==> config.mk <==
export PLATFORM = ihp-sg13g2
export DESIGN_NAME = program_sequencer_flat
export DESIGN_NICKNAME = d
export VERILOG_FILES = /design/src/rtl/seq_pkg.sv /design/src/rtl/program_sequencer_if.sv /design/src/rtl/program_sequencer_decode.sv /design/src/rtl/program_sequencer.sv /design/src/flat_wrapper.sv
export SDC_FILE = /design/constraint.sdc
export NUM_CORES = 1
export LEC_CHECK = 0
export BUFFER_PORTS_ARGS = -buffer_cell sg13g2_buf_2
export CAP_MARGIN = 10
export CORE_AREA = 20 20 88 118
export DETAILED_ROUTE_END_ITERATION = 8
export DIE_AREA = 0 0 108 138
export GPL_ROUTABILITY_DRIVEN = 0
export PLACE_DENSITY = 0.79
export SLEW_MARGIN = 25
export SYNTH_ARGS = -nofsm -noshare
export SYNTH_HDL_FRONTEND = slang
export SYNTH_SLANG_ARGS = --single-unit
==> constraint.sdc <==
create_clock -name clk -period 3.1 [get_ports clk]
set_clock_uncertainty 0.2 [all_clocks]
set_input_delay 0.775 -clock clk [delete_from_list [all_inputs] [get_ports clk]]
set_output_delay 0.775 -clock clk [all_outputs]
set_load 0.01 [all_outputs]
==> src/rtl/seq_pkg.sv <==
// Shared definitions for the program sequencer: FSM state encoding,
// instruction field positions and field widths.
package seq_pkg;

    localparam int IW_DEF = 28;
    localparam int OP_W   = 4;
    localparam int REG_W  = 4;
    localparam int IMM_W  = 8;

    // Instruction word layout (bit positions)
    localparam int WE_BIT   = 27;
    localparam int WSRC_BIT = 26;
    localparam int MUXA_BIT = 25;
    localparam int MUXB_BIT = 24;
    localparam int OP_LSB   = 20;
    localparam int DEST_LSB = 16;
    localparam int A_LSB    = 12;
    localparam int B_LSB    = 8;
    localparam int IMM_LSB  = 0;

    typedef enum logic [2:0] {
        S_IDLE,
        S_FETCH,
        S_EXEC,
        S_SETTLE,
        S_HALTED
    } state_e;

    // Datapath controls held steady from the instruction register
    typedef struct packed {
        logic             wsrc;
        logic             mux_a;
        logic             mux_b;
        logic [OP_W-1:0]  op;
        logic [REG_W-1:0] dest;
        logic [REG_W-1:0] a;
        logic [REG_W-1:0] b;
        logic [IMM_W-1:0] imm;
    } ctrl_t;

endpackage

==> src/rtl/program_sequencer_if.sv <==
// Program-memory and datapath-control bundle for the sequencer.
// master = sequencer side, slave = memory/datapath side.
interface program_sequencer_if
    import seq_pkg::*;
#(
    parameter int PC_W = 8,
    parameter int IW   = IW_DEF
);
    logic             start;
    logic             halt_in;
    logic [IW-1:0]    instr_data;
    logic [PC_W-1:0]  instr_addr;
    logic             writeEnable;
    logic             writeSourceSelect;
    logic             muxASelect;
    logic             muxBSelect;
    logic [OP_W-1:0]  aluOpCode;
    logic [REG_W-1:0] destAddress;
    logic [REG_W-1:0] aAddress;
    logic [REG_W-1:0] bAddress;
    logic [IMM_W-1:0] extInputData;
    logic             busy;
    logic             done;

    modport master (
        input  start, halt_in, instr_data,
        output instr_addr, writeEnable, writeSourceSelect, muxASelect, muxBSelect,
               aluOpCode, destAddress, aAddress, bAddress, extInputData, busy, done
    );

    modport slave (
        output start, halt_in, instr_data,
        input  instr_addr, writeEnable, writeSourceSelect, muxASelect, muxBSelect,
               aluOpCode, destAddress, aAddress, bAddress, extInputData, busy, done
    );

endinterface

==> src/rtl/program_sequencer_decode.sv <==
// Combinational split of the instruction register into datapath controls.
// The write-enable bit is not decoded here; it feeds the one-cycle strobe
// flop in the sequencer directly.
module instr_decode
    import seq_pkg::*;
(
    input  logic [WE_BIT-1:0] ir,
    output ctrl_t             ctrl
);

    // Field extraction, fixed layout
    always_comb begin
        ctrl       = '0;
        ctrl.wsrc  = ir[WSRC_BIT];
        ctrl.mux_a = ir[MUXA_BIT];
        ctrl.mux_b = ir[MUXB_BIT];
        ctrl.op    = ir[OP_LSB +: OP_W];
        ctrl.dest  = ir[DEST_LSB +: REG_W];
        ctrl.a     = ir[A_LSB +: REG_W];
        ctrl.b     = ir[B_LSB +: REG_W];
        ctrl.imm   = ir[IMM_LSB +: IMM_W];
    end

endmodule

==> src/rtl/program_sequencer.sv <==
// Program sequencer: FETCH/EXEC/SETTLE per instruction, pc wraps modulo
// 2^PC_W, halts on halt_in sampled in SETTLE, restarts from 0 on start.
// Optional macro SEQ_SINGLE_STEP_EN adds step/step_mode inputs; with
// step_mode=1 SETTLE waits for a step pulse before the next FETCH.
module program_sequencer
    import seq_pkg::*;
#(
    parameter int PC_W = 8,
    parameter int IW   = IW_DEF
)(
    input  logic                clk,
    input  logic                rst,
`ifdef SEQ_SINGLE_STEP_EN
    input  logic                step,
    input  logic                step_mode,
`endif
    program_sequencer_if.master bus
);

    state_e            state;
    logic [PC_W-1:0]   pc;
    logic [WE_BIT-1:0] ir;      // instruction register below the we bit
    logic              we_q;    // we bit of the instruction, live only in EXEC
    logic              busy_q;
    logic              done_q;
    logic              advance;
    ctrl_t             ctrl;

`ifdef SEQ_SINGLE_STEP_EN
    assign advance = !step_mode || step;
`else
    assign advance = 1'b1;
`endif

    instr_decode u_decode (
        .ir   (ir),
        .ctrl (ctrl)
    );

    // Sequencer FSM with pc, IR and registered strobes; reset aborts at once
    always_ff @(posedge clk or posedge rst) begin
        if (rst) begin
            state  <= S_IDLE;
            pc     <= '0;
            ir     <= '0;
            we_q   <= 1'b0;
            busy_q <= 1'b0;
            done_q <= 1'b0;
        end else begin
            case (state)
                S_IDLE, S_HALTED: begin
                    if (bus.start) begin
                        pc     <= '0;
                        state  <= S_FETCH;
                        busy_q <= 1'b1;
                        done_q <= 1'b0;
                    end
                end
                S_FETCH: begin
                    ir    <= bus.instr_data[WE_BIT-1:0];
                    we_q  <= bus.instr_data[WE_BIT];
                    state <= S_EXEC;
                end
                S_EXEC: begin
                    we_q  <= 1'b0;
                    state <= S_SETTLE;
                end
                S_SETTLE: begin
                    if (bus.halt_in) begin
                        state  <= S_HALTED;
                        busy_q <= 1'b0;
                        done_q <= 1'b1;
                    end else if (advance) begin
                        pc    <= pc + 1'b1;
                        state <= S_FETCH;
                    end
                end
                default: state <= S_IDLE;
            endcase
        end
    end

    assign bus.instr_addr        = pc;
    assign bus.writeEnable       = we_q;
    assign bus.writeSourceSelect = ctrl.wsrc;
    assign bus.muxASelect        = ctrl.mux_a;
    assign bus.muxBSelect        = ctrl.mux_b;
    assign bus.aluOpCode         = ctrl.op;
    assign bus.destAddress       = ctrl.dest;
    assign bus.aAddress          = ctrl.a;
    assign bus.bAddress          = ctrl.b;
    assign bus.extInputData      = ctrl.imm;
    assign bus.busy              = busy_q;
    assign bus.done              = done_q;

endmodule

==> src/flat_wrapper.sv <==
// flat-port wrapper written by rule: the top's interface ports become plain ports
module program_sequencer_flat import seq_pkg::*;
#(
    parameter int PC_W = 8,
    parameter int IW   = IW_DEF
)
  (clk, rst, bus_start, bus_halt_in, bus_instr_data, bus_instr_addr, bus_writeEnable, bus_writeSourceSelect, bus_muxASelect, bus_muxBSelect, bus_aluOpCode, bus_destAddress, bus_aAddress, bus_bAddress, bus_extInputData, bus_busy, bus_done);
  program_sequencer_if #(.PC_W(PC_W), .IW(IW)) bus_i ();
  input  logic clk;
  input  logic rst;
  input wire logic [$bits(bus_i.start)-1:0] bus_start;
  input wire logic [$bits(bus_i.halt_in)-1:0] bus_halt_in;
  input wire logic [$bits(bus_i.instr_data)-1:0] bus_instr_data;
  output wire logic [$bits(bus_i.instr_addr)-1:0] bus_instr_addr;
  output wire logic [$bits(bus_i.writeEnable)-1:0] bus_writeEnable;
  output wire logic [$bits(bus_i.writeSourceSelect)-1:0] bus_writeSourceSelect;
  output wire logic [$bits(bus_i.muxASelect)-1:0] bus_muxASelect;
  output wire logic [$bits(bus_i.muxBSelect)-1:0] bus_muxBSelect;
  output wire logic [$bits(bus_i.aluOpCode)-1:0] bus_aluOpCode;
  output wire logic [$bits(bus_i.destAddress)-1:0] bus_destAddress;
  output wire logic [$bits(bus_i.aAddress)-1:0] bus_aAddress;
  output wire logic [$bits(bus_i.bAddress)-1:0] bus_bAddress;
  output wire logic [$bits(bus_i.extInputData)-1:0] bus_extInputData;
  output wire logic [$bits(bus_i.busy)-1:0] bus_busy;
  output wire logic [$bits(bus_i.done)-1:0] bus_done;
  assign bus_i.start = bus_start;
  assign bus_i.halt_in = bus_halt_in;
  assign bus_i.instr_data = bus_instr_data;
  assign bus_instr_addr = bus_i.instr_addr;
  assign bus_writeEnable = bus_i.writeEnable;
  assign bus_writeSourceSelect = bus_i.writeSourceSelect;
  assign bus_muxASelect = bus_i.muxASelect;
  assign bus_muxBSelect = bus_i.muxBSelect;
  assign bus_aluOpCode = bus_i.aluOpCode;
  assign bus_destAddress = bus_i.destAddress;
  assign bus_aAddress = bus_i.aAddress;
  assign bus_bAddress = bus_i.bAddress;
  assign bus_extInputData = bus_i.extInputData;
  assign bus_busy = bus_i.busy;
  assign bus_done = bus_i.done;
  program_sequencer #(.PC_W(PC_W), .IW(IW)) u_core (.clk(clk), .rst(rst), .bus(bus_i));
endmodule
==> ihp-sg13g2_excerpts/config.mk <==
# From ihp-sg13g2/config.mk (excerpt)
# A value set with ?= is a default, which the design's own settings replace.
export DONT_USE_CELLS += \
sg13g2_lgcp_1 \
sg13g2_sighold \
sg13g2_slgcp_1 \
sg13g2_dfrbp_2
export MIN_ROUTING_LAYER    ?= Metal2
export MAX_ROUTING_LAYER    ?= Metal5
==> ihp-sg13g2_excerpts/tech.lef <==
# From ihp-sg13g2/lef/sg13g2_tech.lef (excerpt)
LAYER Metal1
  TYPE ROUTING ;
  DIRECTION HORIZONTAL ;
  PITCH 0.42 ;
  WIDTH 0.16 ;
END Metal1
LAYER Metal2
  TYPE ROUTING ;
  DIRECTION VERTICAL ;
  PITCH 0.48 ;
  WIDTH 0.20 ;
END Metal2
LAYER Metal3
  TYPE ROUTING ;
  DIRECTION HORIZONTAL ;
  PITCH 0.42 ;
  WIDTH 0.20 ;
END Metal3
LAYER Metal4
  TYPE ROUTING ;
  DIRECTION VERTICAL ;
  PITCH 0.48 ;
  WIDTH 0.20 ;
END Metal4
LAYER Metal5
  TYPE ROUTING ;
  DIRECTION HORIZONTAL ;
  PITCH 0.42 ;
  WIDTH 0.20 ;
END Metal5
# From ihp-sg13g2/lef/sg13g2_stdcell.lef (excerpt)
SITE CoreSite
  CLASS CORE ;
  SIZE 0.48 BY 3.78 ;
END CoreSite
==> ihp-sg13g2_excerpts/setRC.tcl <==
# From ihp-sg13g2/setRC.tcl (excerpt)
# Resistance in kohm and capacitance in pF, per um of wire. Final timing uses extracted values instead.
set_layer_rc -layer Metal2 -resistance 2.53519E-03 -capacitance 1.69121E-04
set_layer_rc -layer Metal3 -resistance 1.54329E-03 -capacitance 1.82832E-04
set_layer_rc -layer Metal4 -resistance 6.31424E-04 -capacitance 1.66454E-04
set_layer_rc -layer Metal5 -resistance 6.84051E-04 -capacitance 8.57431E-05
set_wire_rc -signal -resistance 2.07259E-03 -capacitance 1.73072E-04
set_wire_rc -clock -resistance 2.48603E-03 -capacitance 1.44812E-04
==> ihp-sg13g2_excerpts/cells.lib <==
/* Parts of the Liberty data used for synthesis and timing (excerpt, values as in the source). It
   holds, for a selection of cell families, the type with the most total area after synthesis of run
   1. Some cells of the worst setup path after layout of run 1 are included. Delay tables are given
   for some arcs of that path, cut to the rows and columns near its slews and loads. Of an arc's
   conditions, only those that set its delay on the path are kept. The other tables are samples, cut
   to their first index points. Other cells, attributes and tables are omitted. */
/* ihp-sg13g2/lib/sg13g2_stdcell_typ_1p20V_25C.lib */
library (sg13g2_stdcell_typ_1p20V_25C) {
  delay_model : table_lookup;
  capacitive_load_unit (1,pf);
  leakage_power_unit : "1pW";
  time_unit : "1ns";
  voltage_unit : "1V";
  input_threshold_pct_fall : 50;
  input_threshold_pct_rise : 50;
  nom_temperature : 25;
  nom_voltage : 1.2;
  output_threshold_pct_fall : 50;
  output_threshold_pct_rise : 50;
  slew_lower_threshold_pct_fall : 20;
  slew_lower_threshold_pct_rise : 20;
  slew_upper_threshold_pct_fall : 80;
  slew_upper_threshold_pct_rise : 80;
  operating_conditions (sg13g2_stdcell_typ_1p20V_25C) {
    process : 1;
    temperature : 25;
    voltage : 1.2;
  }
  lu_table_template (TIMING_DELAY_7x7ds1) {
    variable_1 : input_net_transition;
    variable_2 : total_output_net_capacitance;
  }
  power_lut_template (passive_POWER_7x1ds1) {
    variable_1 : input_transition_time;
  }
  cell (sg13g2_buf_1) {
    area : 7.2576;
    pin (X) {
      direction : "output";
      function : "A";
      timing () {
        related_pin : "A";
        timing_sense : positive_unate;
        timing_type : combinational;
        cell_rise (TIMING_DELAY_7x7ds1) {
          index_1 ("0.174, 0.3294");
          index_2 ("0.039, 0.0648, 0.108");
          values ( \
            "0.214343, 0.286279, 0.406452", \
            "0.246186, 0.317797, 0.437829" \
          );
        }
      }
    }
    pin (A) {
      direction : "input";
      capacitance : 0.00226339;
    }
  }
  cell (sg13g2_dfrbpq_1) {
    area : 48.9888;
    cell_leakage_power : 510.516;
    pin (Q) {
      direction : "output";
      function : "IQ";
      timing () {
        related_pin : "CLK";
        timing_sense : non_unate;
        timing_type : rising_edge;
        cell_rise (TIMING_DELAY_7x7ds1) {
          index_1 ("0.0186, 0.0966");
          index_2 ("0.001, 0.0234, 0.039");
          values ( \
            "0.156312, 0.221556, 0.264872", \
            "0.193883, 0.259702, 0.303134" \
          );
        }
      }
    }
    pin (CLK) {
      direction : "input";
      capacitance : 0.00276968;
      internal_power () {
        rise_power (passive_POWER_7x1ds1) {
          index_1 ("0.0186, 0.0966, 0.174");
          values ( \
            "0.0110468, 0.0106605, 0.0106869" \
          );
        }
      }
    }
    pin (D) {
      direction : "input";
      capacitance : 0.00141962;
    }
    pin (RESET_B) {
      direction : "input";
      capacitance : 0.00508666;
    }
    ff (IQ,IQN) {
      clear : "RESET_B'";
      clocked_on : "CLK";
      next_state : "D";
    }
  }
  cell (sg13g2_mux2_1) {
    area : 18.144;
    cell_leakage_power : 246.339;
    pin (X) {
      direction : "output";
      function : "(!S*A0)+(S*A1)";
      timing () {
        related_pin : "S";
        timing_sense : negative_unate;
        timing_type : combinational;
        when : "(A0 * !A1)";
        cell_fall (TIMING_DELAY_7x7ds1) {
          index_1 ("0.174, 0.3294");
          index_2 ("0.001, 0.0234");
          values ( \
            "0.193266, 0.259153", \
            "0.223782, 0.289763" \
          );
        }
      }
    }
    pin (A0) {
      direction : "input";
      capacitance : 0.00278055;
    }
    pin (A1) {
      direction : "input";
      capacitance : 0.00288461;
    }
    pin (S) {
      direction : "input";
      capacitance : 0.00505031;
    }
  }
  cell (sg13g2_nand3_1) {
    area : 9.072;
    cell_leakage_power : 87.1848;
    pin (Y) {
      direction : "output";
      function : "!(A*B*C)";
    }
    pin (A) {
      direction : "input";
      capacitance : 0.00287977;
    }
    pin (B) {
      direction : "input";
      capacitance : 0.00300949;
    }
    pin (C) {
      direction : "input";
      capacitance : 0.00297917;
    }
  }
  cell (sg13g2_nor2b_1) {
    area : 9.072;
    pin (Y) {
      direction : "output";
      function : "!(A+!B_N)";
      timing () {
        related_pin : "B_N";
        timing_sense : positive_unate;
        timing_type : combinational;
        cell_rise (TIMING_DELAY_7x7ds1) {
          index_1 ("0.0186, 0.0966, 0.174");
          index_2 ("0.001, 0.0234, 0.039");
          values ( \
            "0.0718906, 0.203199, 0.292994", \
            "0.105429, 0.236985, 0.327056", \
            "0.126989, 0.258726, 0.348764" \
          );
        }
      }
    }
    pin (A) {
      direction : "input";
      capacitance : 0.00292348;
    }
    pin (B_N) {
      direction : "input";
      capacitance : 0.00226593;
    }
  }
}
======== Yosys cells after proc, flatten, opt, wreduce, memory -nomap -nowiden ========
Index checks and enable logic that the tools add are counted.
word-level totals
  register bits after elaboration ......... 41
  input port bits ......................... 32
  logic and storage cells ................. 33
operators by class
  add/sub/neg operators ................... 1
  equal/unequal tests ..................... 7
  mux-type cells .......................... 13
  reduce and logical (&&, ||, !) cells .... 6
operators with widths
  operator                                                          count
  8-bit two-way mux                                                 2
  8-bit one-hot mux with 2 select lines                             1
  3-bit one-hot mux with 4 select lines                             1
  8-bit by 1-bit adder with 8-bit output (second input constant)    1
  3-bit by 2-bit == test with 1-bit output (second input constant)  2
  3-bit two-way mux                                                 2
  2-bit inequality test (second input constant)                     3
  1-bit one-hot mux with 2 select lines                             3
  3-bit AND reduction                                               2
  1-bit two-way mux                                                 4
  2-bit nonzero test                                                2
  3-bit by 1-bit == test with 1-bit output (second input constant)  1
  3-bit == test (second input constant)                             1
  3-bit zero test                                                   1
  2-bit OR reduction                                                1

======== Longest topological paths before layout ========
Gate-level depths: netlist of run 1.
  depth in word-level cells ............... 4
  mapped depth ............................ 6
  mapped depth without buffers ............ 4

======== Modules after synthesis ========
A second synthesis of run 1 with hierarchy kept.
unflattened totals
  cells, all modules ...................... 161
  area, all modules ....................... 3,376.6 um2
by module, submodules not included
  module             times used  cells each  area each (um2)  seq. area each (um2)
  program_sequencer  1           134         3,180.6          2,008.5
  instr_decode       1           27          196.0            0.0

======== Worst setup path before layout of run 1 ========
No wires, ideal clock.
  kind .................................... input -> register
  start point ............................. input bus_halt_in
  end point ............................... register u_core.pc[7] (netlist: u_core.bus.instr_addr[7])
  setup time .............................. 0.122 ns
  arrival ................................. 1.149 ns
  required time ........................... 2.778 ns
  path slack .............................. 1.629 ns
  stages .................................. 3
  path through ............................ nor4_2 -> a21oi_1 -> mux2_1
between the ends
  longest elaborated chain between the ends .. 2
ends and longest elaborated chain
  what                                    RTL line                 text
  start: declaration                      flat_wrapper.sv:12       input wire logic [$bits(bus_i.halt_in)-1:0] bus_halt_in;
  2-bit inequality test (no source line)  -
  3-bit AND reduction (no source line)    -
  end signal: assignment                  program_sequencer.sv:74  pc <= pc + 1'b1;
  end: declaration                        program_sequencer.sv:21  logic [PC_W-1:0] pc;
Every way passes these cells.
A chain may end at the register's enable or synchronous reset.

======== Worst setup path after layout of run 1 ========
  start point ............................. register u_core.state[0]
  end point ............................... register u_core.ir[3]
between the ends
  longest elaborated chain between the ends .. 1
ends and longest elaborated chain
  what                                      RTL line                 text
  start: declaration                        program_sequencer.sv:20  state_e state;
  start signal: assignment                  program_sequencer.sv:43  state <= S_IDLE;
  start signal: assignment                  program_sequencer.sv:54  state <= S_FETCH;
  start signal: assignment                  program_sequencer.sv:62  state <= S_EXEC;
  3-bit by 1-bit == test with 1-bit output  program_sequencer.sv:50  case (state)
  end signal: assignment                    program_sequencer.sv:60  ir <= bus.instr_data[WE_BIT-1:0];
  end: declaration                          program_sequencer.sv:22  logic [WE_BIT-1:0] ir;
Every way passes these cells.

======== The excerpt's cells in the synthesized netlist of run 1 ========
instances and area
  cell type         count  area (um2)
  dfrbpq_1          41     2,008.5
  mux2_1            28     508.0
  nand3_1           11     99.8
  nor2b_1           2      18.1
  other types (20)  47     479.0
  total             129    3,113.5

======== Slew, load and delay along the final worst setup path of run 1 ========
With extracted wires. A load is pins plus wire; the timer also models wire resistance, so a delay can differ from the table's value at that load.
launch
  kind .................................... register -> register
  clock arrival at the launching flip-flop .. 0.2195 ns
arcs
  cell type  timing arc  edges         wire delay to the input (ns)  input slew (ns)  load capacitance (pF)  cell delay (ns)  arrival at the output (ns)
  dfrbpq_1   CLK -> Q    rise -> rise  0.0000                        0.0424           0.0207                 0.2251           0.4446
  nor2b_1    B_N -> Y    rise -> rise  0.0001                        0.0911           0.0066                 0.1362           0.5809
  nor2b_1    B_N -> Y    rise -> rise  0.0000                        0.0794           0.0361                 0.3023           0.8832
  buf_1      A -> X      rise -> rise  0.0004                        0.3069           0.0521                 0.2774           1.1610
  buf_1      A -> X      rise -> rise  0.0005                        0.2175           0.0517                 0.2582           1.4197
  mux2_1     S -> X      rise -> fall  0.0007                        0.2157           0.0060                 0.2162           1.6367
at the end point
  arrival ................................. 1.6367 ns
  required time ........................... 3.0089 ns
  path slack .............................. 1.3722 ns

==> flow_metrics.env, run 1 <==
export IMPL_num_antenna_cells=0
export IMPL_grt_start_max_net_pins=9
export IMPL_clkTransAtPathRegs_ps=50
export IMPL_grt_antenna_before_repair=0
export IMPL_peakVddDrop_uv=4880
export IMPL_cts_path_max_buffers=2
export IMPL_p_per_area_mw_per_mm2=496
export IMPL_die_w_um=108
export IMPL_postLayoutCoreUtil=0.610
export IMPL_synth_simple_area_share=0.115
export IMPL_grt_remaining_overflow=0
export IMPL_grt_pass1_vias=1315
export IMPL_cts_htree_levels=3
export IMPL_synth_nets=161
export IMPL_die_h_um=138
export IMPL_crit_fanout=8
export IMPL_antenna_left=0
export IMPL_rows=25
export IMPL_start_util=0.487
export IMPL_power_leakage_nw=181
export IMPL_drt_first_pass_iters=4
export IMPL_wl_metal3_um=2820
export IMPL_cp_num_buf_inv=2
export IMPL_post_cts_resized=0
export IMPL_avgRoutedWirePerCell_um=29.2
export IMPL_grt_pass1_wl_um=9500
export IMPL_drv_fanout=0
export IMPL_grt_setup_unrepaired="false"
export IMPL_cts_buffers=9
export IMPL_initialDrtViolationCount=66
export IMPL_synth_distinct_cells=24
export IMPL_fillCellCount=320
export IMPL_area_growth_syn_to_layout_pct=25.4
export IMPL_cts_tree="done"
export IMPL_fin_nets=246
export IMPL_register_area_mm2=0.00201
export IMPL_syn_inst=129
export IMPL_port_buffers=69
export IMPL_post_cts_repair_setup_buffers=0
export IMPL_end_kind="register"
export IMPL_syn_avg_cell_area_um2=24.1
export IMPL_wl_metal4_um=136
export IMPL_timing_final_hold_violations=0
export IMPL_arrival_ps=1640
export IMPL_maxSlewHeadroom=0.878
export IMPL_dp_final_hpwl_um=5260
export IMPL_seq_area_frac_synth=0.645
export IMPL_cap_violations=0
export IMPL_synth_area_mux_share=0.163
export IMPL_grt_use_total=0.0595
export IMPL_post_route_period_util=0.557
export IMPL_path_class="register to register"
export IMPL_top_layer_used="Metal4"
export IMPL_synth_compound_area_share=0.0367
export IMPL_clk_latency_ps=220
export IMPL_cp_data_required_time_ps=3010
export IMPL_multi_input_area_mm2=0.00101
export IMPL_routed_wl_um=6390
export IMPL_vias_per_cell=5.83
export IMPL_synth_xor_area_frac=0.00932
export IMPL_cp_start_kind="register"
export IMPL_syn_area_mm2=0.00311
export IMPL_layout_min_cycle_time_ps=1730
export IMPL_core_region_area_mm2=0.00640
export IMPL_ys_ff_latch=41
export IMPL_crit_chain="nor2b_1, nor2b_1, buf_1, buf_1, mux2_1"
export IMPL_ioPinCount=70
export IMPL_n_tap_cell=0
export IMPL_vias=1276
export IMPL_metal2Wirelength_um=3440
export IMPL_drc=0
export IMPL_cts_num_sinks=41
export IMPL_cpPeakStageDelay_ps=300
export IMPL_setup_tns_ps=0
export IMPL_tightest_slew_ps=307
export IMPL_drive_gt1_frac=0.365
export IMPL_max_freq_mhz=579
export IMPL_drv_slew=0
export IMPL_setup_violations_final=0
export IMPL_cp_top_family="buffers and inverters"
export IMPL_die_area_mm2=0.0149
export IMPL_hp_class="register to register"
export IMPL_cts_root_buf="buf_4"
export IMPL_slowest_stage="nor2b_1"
export IMPL_synth_comb_area_leader="multiplexers"
export IMPL_yosysWarnings=1
export IMPL_hold_buffers=0
export IMPL_status="completed"
==> per-layer routing <==
metal	GRT usage	vias to the layer above
Metal5	0	-
Metal4	0	0
Metal3	0.0902	31
Metal2	0.157	582
Metal1	-	663
==> tightest hold or removal path, cell delays in order, from the launching register on <==
cell and delay [ps]:
dfrbpq_1 180, inv_1 40, o21ai_1 60
==> path summary, 6_finish.rpt <==
check                      slack [ps]                        to                    from  cells past startpoint
min reg2reg                       110    u_core.bus.writeEnable  u_core.bus.writeEnable                      2
max                              1370              u_core.ir[3]         u_core.state[0]                      5
max in group asynchronous        1530  u_core.bus.instr_addr[6]                     rst                      4
min                               110    u_core.bus.writeEnable  u_core.bus.writeEnable                      2
max reg2reg                      1370              u_core.ir[3]         u_core.state[0]                      5
min in group asynchronous         640             u_core.ir[20]                     rst                      2
==> power breakdown <==
group          internal, W  switching (W)  total, W
clock             0.000113       0.000117  0.000231
combinational     0.000317       0.000252  0.000569
sequential         0.00104      0.0000975   0.00114
==> state kept, by name, indices dropped and copies added (netlist names) <==
signal                  count
u_core.bus.busy             1
u_core.bus.done             1
u_core.bus.instr_addr       8
u_core.bus.writeEnable      1
u_core.ir                  27
u_core.state                3
==> stage by stage <==
step / power [W] / hold WS, ps / std cells / instance area (µm²) / setup slack [ps]
floorplan: 0.00149 / 75.1 / 129 / 3110 / 1200
detailed placement: 0.00172 / 90.3 / 203 / 3740 / 1280
global placement: 0.00169 / 80.2 / 203 / 3740 / 1320
global route: 0.00203 / 125 / 219 / 3900 / 1250
finish: 0.00194 / 105 / 219 / 3900 / 1370
CTS: 0.00196 / 104 / 219 / 3900 / 1330
==> Yosys cell counts <==
| master | instances | area share |
|---|---|---|
| nand3_1 | 11 | 0.032 |
| dfrbpq_1 | 41 | 0.65 |
| nor3_1 | 2 | 0.0058 |
| nand4_1 | 1 | 0.0035 |
| o21ai_1 | 6 | 0.017 |
| nand3b_1 | 2 | 0.0082 |
| mux2_1 | 28 | 0.16 |
| a21oi_1 | 4 | 0.012 |
| nor2_1 | 3 | 0.0070 |
| and2_1 | 3 | 0.0087 |
| nand2_1 | 6 | 0.014 |
| or4_1 | 1 | 0.0047 |
| nand2b_2 | 1 | 0.0047 |
| buf_8 | 2 | 0.015 |
| xnor2_1 | 2 | 0.0093 |
| or2_1 | 1 | 0.0029 |
| a22oi_1 | 1 | 0.0035 |
| nor2b_1 | 2 | 0.0058 |
| or3_1 | 2 | 0.0082 |
| nor4_2 | 1 | 0.0070 |
| inv_1 | 6 | 0.010 |
| buf_4 | 1 | 0.0047 |
| a21o_1 | 1 | 0.0041 |
| nand2b_1 | 1 | 0.0029 |
==> logic make-up after synthesis <==
logic type | Yosys count
buf+inv | 9
compound gates | 12
simple gates | 37
flops | 41
mux | 28
xor+xnor | 2
==> cells in the final DEF, fill, tap and decap left out, types with 2 or more instances in the layout <==
cell and n:
nand3_1 11, nand2_1 6, o21ai_1 6, buf_2 69, nor3_1 2, buf_4 9, dfrbpq_1 41, a21oi_1 4
nor2_1 3, buf_1 8, mux2_1 28, nand3b_1 2, or3_1 2, xnor2_1 2, and2_1 3, inv_1 13
nor2b_1 2
==> area by class of cell <==
class	instances	area share
clock buffer	9	0.0335
inverter	6	0.00836
multi-input combinational	79	0.259
timing repair buffer	77	0.175
sequential	41	0.514
clock inverter	7	0.00976
No activity file was read; power rests on OpenSTA's default activity.
==> run 2, diff against run 1 <==
Settings changed: CORE_AREA 20 20 88 118 to 20 20 89 119, DIE_AREA 0 0 108 138 to 0 0 109 139, PLACE_DENSITY 0.79 to 0.77.
Clock period 3.1 ns to 1.7 ns, I/O delays scaled along.
==> run 2 against run 1 <==
Net effect:
- design area is 0.93% higher
- routed wire length is 2.8% lower
- clock power is 84% higher
- combinational power is 81% higher
- setup slack worse by 1000 ps
==> flow_metrics.env, run 2 (synthesized netlist as in run 1, its figures left out) <==
export IMPL_status="completed"
export IMPL_crit_chain="nor2b_1, nor2b_1, buf_2, buf_1, mux2_1"
export IMPL_ioPinCount=70
export IMPL_register_area_mm2=0.00201
export IMPL_drv_fanout=0
export IMPL_crit_fanout=8
export IMPL_rr_endpoint="u_core.ir[1]"
export IMPL_drt_first_pass_iters=4
export IMPL_hp_class="register to register"
export IMPL_grt_start_max_net_pins=9
export IMPL_place_worst_setup_slack_ps=362
export IMPL_hold_path_cell_count=2
export IMPL_p_per_area_mw_per_mm2=895
export IMPL_vias_per_cell=5.50
export IMPL_port_buffers=69
export IMPL_slowest_stage="dfrbpq_1"
export IMPL_initialDrtViolationCount=40
export IMPL_post_route_period_util=0.790
export IMPL_avgRoutedWirePerCell_um=28.1
export IMPL_setup_violations_final=0
export IMPL_cts_path_max_buffers=2
export IMPL_multi_input_area_mm2=0.00101
export IMPL_maxSlewHeadroom=0.908
export IMPL_drive_gt1_frac=0.380
export IMPL_post_cts_repair_setup_buffers=0
export IMPL_cp_data_required_time_ps=1610
export IMPL_cts_htree_levels=3
export IMPL_vias=1215
export IMPL_tightest_slew_ps=230
export IMPL_final_common_cell="buf_2"
export IMPL_cpPeakStageDelay_ps=230
export IMPL_final_cell_mix="buf_2 (72), dfrbpq_1 (41), mux2_1 (28)"
export IMPL_post_cts_resized=0
export IMPL_die_h_um=139
export IMPL_arrival_ps=1250
export IMPL_grt_use_total=0.0595
export IMPL_die_w_um=109
export IMPL_reg2reg_from="u_core.state[0]"
export IMPL_rows=25
export IMPL_worst_path_most_repeated_cell="nor2b_1"
export IMPL_clkTransAtPathRegs_ps=40
export IMPL_max_freq_mhz=745
export IMPL_power_leakage_nw=184
export IMPL_clk_latency_ps=220
export IMPL_drv_slew=0
export IMPL_start_util=0.480
export IMPL_timing_final_hold_violations=0
export IMPL_largest_register_ffs=27
export IMPL_grt_setup_unrepaired="false"
export IMPL_antenna_left=0
export IMPL_die_area_mm2=0.0152
export IMPL_fillCellCount=337
export IMPL_max_flop_register="u_core.ir"
export IMPL_grt_remaining_overflow=0
export IMPL_critPathLaunch="u_core.state[0]"
export IMPL_cts_root_buf="buf_4"
export IMPL_r2r_slack_ps=360
export IMPL_cts_num_sinks=41
export IMPL_path_class="register to register"
export IMPL_placed_cell_area_mm2=0.00377
export IMPL_cap_violations=0
export IMPL_dp_final_hpwl_um=5000
export IMPL_p_total_w=0.00353
export IMPL_n_tap_cell=0
export IMPL_core_region_area_mm2=0.00649
export IMPL_grt_antenna_before_repair=0
export IMPL_setup_tns_ps=0
export IMPL_num_antenna_cells=0
export IMPL_layout_min_cycle_time_ps=1340
export IMPL_hold_buffers=0
export IMPL_reg2regPathDepth=5
export IMPL_final_cells=221
export IMPL_hold_path_end="u_core.bus.done"
export IMPL_cts_buffers=9
export IMPL_drc=0
export IMPL_peakVddDrop_uv=14100
export IMPL_routed_wl_um=6210
export IMPL_design_area_mm2=0.00394
export IMPL_cp_start_kind="register"
export IMPL_setup_ws_ps=357
export IMPL_grt_pass1_wl_um=9480
export IMPL_grt_pass1_vias=1328
export IMPL_dpl_cell_count=205
export IMPL_fin_nets=248
export IMPL_cts_tree="done"
export IMPL_min_delay_start="u_core.bus.done"
export IMPL_end_kind="register"
export IMPL_area_growth_syn_to_layout_pct=26.6
## run 2: final cells by class
type / count / area share
clock inverter: 7 / 0.00967
sequential: 41 / 0.510
timing repair buffer: 79 / 0.183
clock buffer: 9 / 0.0331
inverter: 6 / 0.00829
multi-input combinational: 79 / 0.256
## run 2: how the worst max path moves through the flow
stage	end	slack, ps	cells after the start
2_1_floorplan	u_core.bus.busy	150	1
3_3_place_gp	u_core.ir[3]	390	4
3_5_place_dp	u_core.ir[8]	360	4
4_1_cts	u_core.ir[1]	350	5
5_1_grt	u_core.ir[1]	270	5
6_report	u_core.ir[1]	360	5
## run 2: layer usage
layer / global-route usage / up-vias / wire (µm)
Metal1: - / 665 / -
Metal2: 0.160 / 544 / 3540
Metal3: 0.0880 / 6 / 2620
Metal4: 0 / 0 / 61
Metal5: 0 / - / 0
## run 2: stage by stage
stage                     hold WS (ps)  utilization
after floorplan                   75.1            -
after global placement            83.0        0.582
after detailed placement          97.5        0.582
after CTS                          112        0.608
after global routing               134        0.608
final                              107        0.608
## run 2: report_power, final
group / switching [W] / total (W) / internal (W)
Sequential: 0.000174 / 0.00207 / 0.00190
Combinational: 0.000447 / 0.00103 / 0.000587
Clock: 0.000217 / 0.000424 / 0.000207
## run 2: worst max-delay path, delay by kind of cell (launching register included)
kind / cells / cell delay, ps
buf+inv: 2 / 340
mux: 1 / 200
simple gates: 2 / 260
flops: 1 / 230
==> run 3, diff against run 2 <==
Clock period 1.7 ns to 1.3 ns, I/O delays scaled along.
==> run 3 against run 2 <==
Net effect:
- global-route usage barely moved
- sequential power grew 30%
- die area did not move
- core utilization up 1.7 points
- highest routed layer unchanged
- register-to-register slack worse by 290 ps
- cell count up 1.4%
==> flow_metrics.env, run 3 (synthesized netlist as in run 1, its figures left out) <==
export IMPL_status="completed"
export IMPL_layout_min_cycle_time_ps=1230
export IMPL_critPathLaunch="u_core.state[0]"
export IMPL_core_region_area_mm2=0.00649
export IMPL_p_per_area_mw_per_mm2=1160
export IMPL_cp_num_cells=4
export IMPL_rows=25
export IMPL_end_kind="register"
export IMPL_fin_nets=251
export IMPL_grt_start_max_net_pins=9
export IMPL_ioPinCount=70
export IMPL_cts_htree_levels=3
export IMPL_post_route_period_util=0.945
export IMPL_arrival_ps=1140
export IMPL_grt_antenna_before_repair=0
export IMPL_die_w_um=109
export IMPL_die_area_mm2=0.0152
export IMPL_drive_gt1_frac=0.415
export IMPL_peakVddDrop_uv=5190
export IMPL_cap_violations=0
export IMPL_largest_register_ffs=27
export IMPL_power_leakage_nw=183
export IMPL_cts_num_sinks=41
export IMPL_worst_path_most_repeated_cell="nor2b_2"
export IMPL_crit_chain="nor2b_2, nor2b_2, buf_1, mux2_1"
export IMPL_cp_num_buf_inv=1
export IMPL_final_common_cell="buf_2"
export IMPL_vias_per_cell=5.70
export IMPL_clk_latency_ps=230
export IMPL_area_growth_syn_to_layout_pct=30.1
export IMPL_cp_start_kind="register"
export IMPL_max_freq_mhz=814
export IMPL_cp_top_family="simple AND/OR/NAND/NOR gates"
export IMPL_setup_violations_final=0
export IMPL_maxSlewHeadroom=0.928
export IMPL_drv_slew=0
export IMPL_tightest_slew_ps=180
export IMPL_grt_pass1_vias=1281
export IMPL_slowest_stage="dfrbpq_1"
export IMPL_num_antenna_cells=0
export IMPL_r2r_slack_ps=70
export IMPL_p_total_w=0.00468
export IMPL_postLayoutCoreUtil=0.625
export IMPL_routed_wl_um=6400
export IMPL_hp_class="primary input to register"
export IMPL_grt_use_total=0.0598
export IMPL_die_h_um=139
export IMPL_grt_remaining_overflow=0
export IMPL_clkTransAtPathRegs_ps=40
export IMPL_dp_final_hpwl_um=5210
export IMPL_grt_pass1_wl_um=9320
export IMPL_cpPeakStageDelay_ps=230
export IMPL_crit_fanout=6
export IMPL_max_flop_register="u_core.ir"
export IMPL_n_tap_cell=0
export IMPL_timing_final_hold_violations=0
export IMPL_reg2regPathDepth=4
export IMPL_initialDrtViolationCount=38
export IMPL_cp_data_required_time_ps=1210
export IMPL_antenna_left=0
export IMPL_drv_fanout=0
export IMPL_avgRoutedWirePerCell_um=28.6
export IMPL_port_buffers=69
export IMPL_vias=1276
export IMPL_cts_root_buf="buf_4"
export IMPL_final_cell_mix="buf_2 (71), dfrbpq_1 (40), mux2_1 (28)"
export IMPL_hold_buffers=0
export IMPL_reg2reg_from="u_core.state[0]"
export IMPL_register_area_mm2=0.00201
export IMPL_rr_endpoint="u_core.ir[8]"
export IMPL_drc=0
export IMPL_cts_path_max_buffers=2
export IMPL_setup_worst_path_end="u_core.ir[8]"
export IMPL_multi_input_area_mm2=0.00102
export IMPL_start_util=0.480
export IMPL_path_class="register to register"
export IMPL_cts_tree="done"
export IMPL_fillCellCount=312
export IMPL_drt_first_pass_iters=4
export IMPL_cts_buffers=9
==> run 3: cell types whose count changed in the layout (fill, tap and decap cells not counted), sizes merged <==
cell | previous run | this run
buf | 88 | 91
==> run 3: worst min-delay path by stage <==
stage / from / endpoint / cells past startpoint
after global routing: bus_instr_data[27] / u_core.bus.writeEnable / 3
final: bus_instr_data[27] / u_core.bus.writeEnable / 3
after global placement: u_core.bus.done / u_core.bus.done / 2
after floorplan: u_core.state[2] / u_core.state[1] / 1
after detailed placement: u_core.bus.done / u_core.bus.done / 2
after CTS: bus_instr_data[27] / u_core.bus.writeEnable / 3
==> run 3: routing by layer <==
| layer | wire (µm) | global-route usage | vias up |
|---|---|---|---|
| Metal1 | - | - | 675 |
| Metal2 | 3630 | 0.168 | 588 |
| Metal3 | 2700 | 0.0828 | 13 |
| Metal4 | 72 | 0 | 0 |
| Metal5 | 0 | 0 | - |
==> run 3: final cells by class <==
class,count,share of cell area
sequential,41,0.496
multi-input combinational,79,0.251
timing repair buffer,82,0.202
clock buffer,9,0.0322
clock inverter,7,0.00940
inverter,6,0.00851
==> run 3: timing repair <==
action                                 CTS  global route
resized for setup                        1             3
setup buffers                            0             1
endpoints found under the hold margin    0             0
setup endpoints to repair                9            17
pin swaps                                0             2
==> run 3: power breakdown <==
group	switching [W]	internal, W	total [W]
Clock	0.000284	0.000270	0.000554
Combinational	0.000593	0.000834	0.00143
Sequential	0.000221	0.00248	0.00270
Total	0.00110	0.00359	0.00468
==> run 3: per-stage QoR <==
stage / TNS (ps) / hold slack [ps] / setup WS, ps / cell area (µm²) / std cells
after detailed placement: -29.7 / 86.5 / -10.8 / 3860 / 207
final: 0 / 62.6 / 71.9 / 4050 / 224
after CTS: 0 / 61.9 / 16.4 / 4030 / 223
after floorplan: 0 / 75.1 / 164 / 3120 / 129
after global routing: -1.14 / 55.7 / -1.14 / 4050 / 224
after global placement: 0 / 81.4 / 66.0 / 3860 / 207
==> run 3: worst reg2reg max path, delay by kind of cell, from the launching register on <==
family        cells  stage delay [ps]
buf+inv           1              190
flops             1              230
mux               1              210
simple gates      2              270
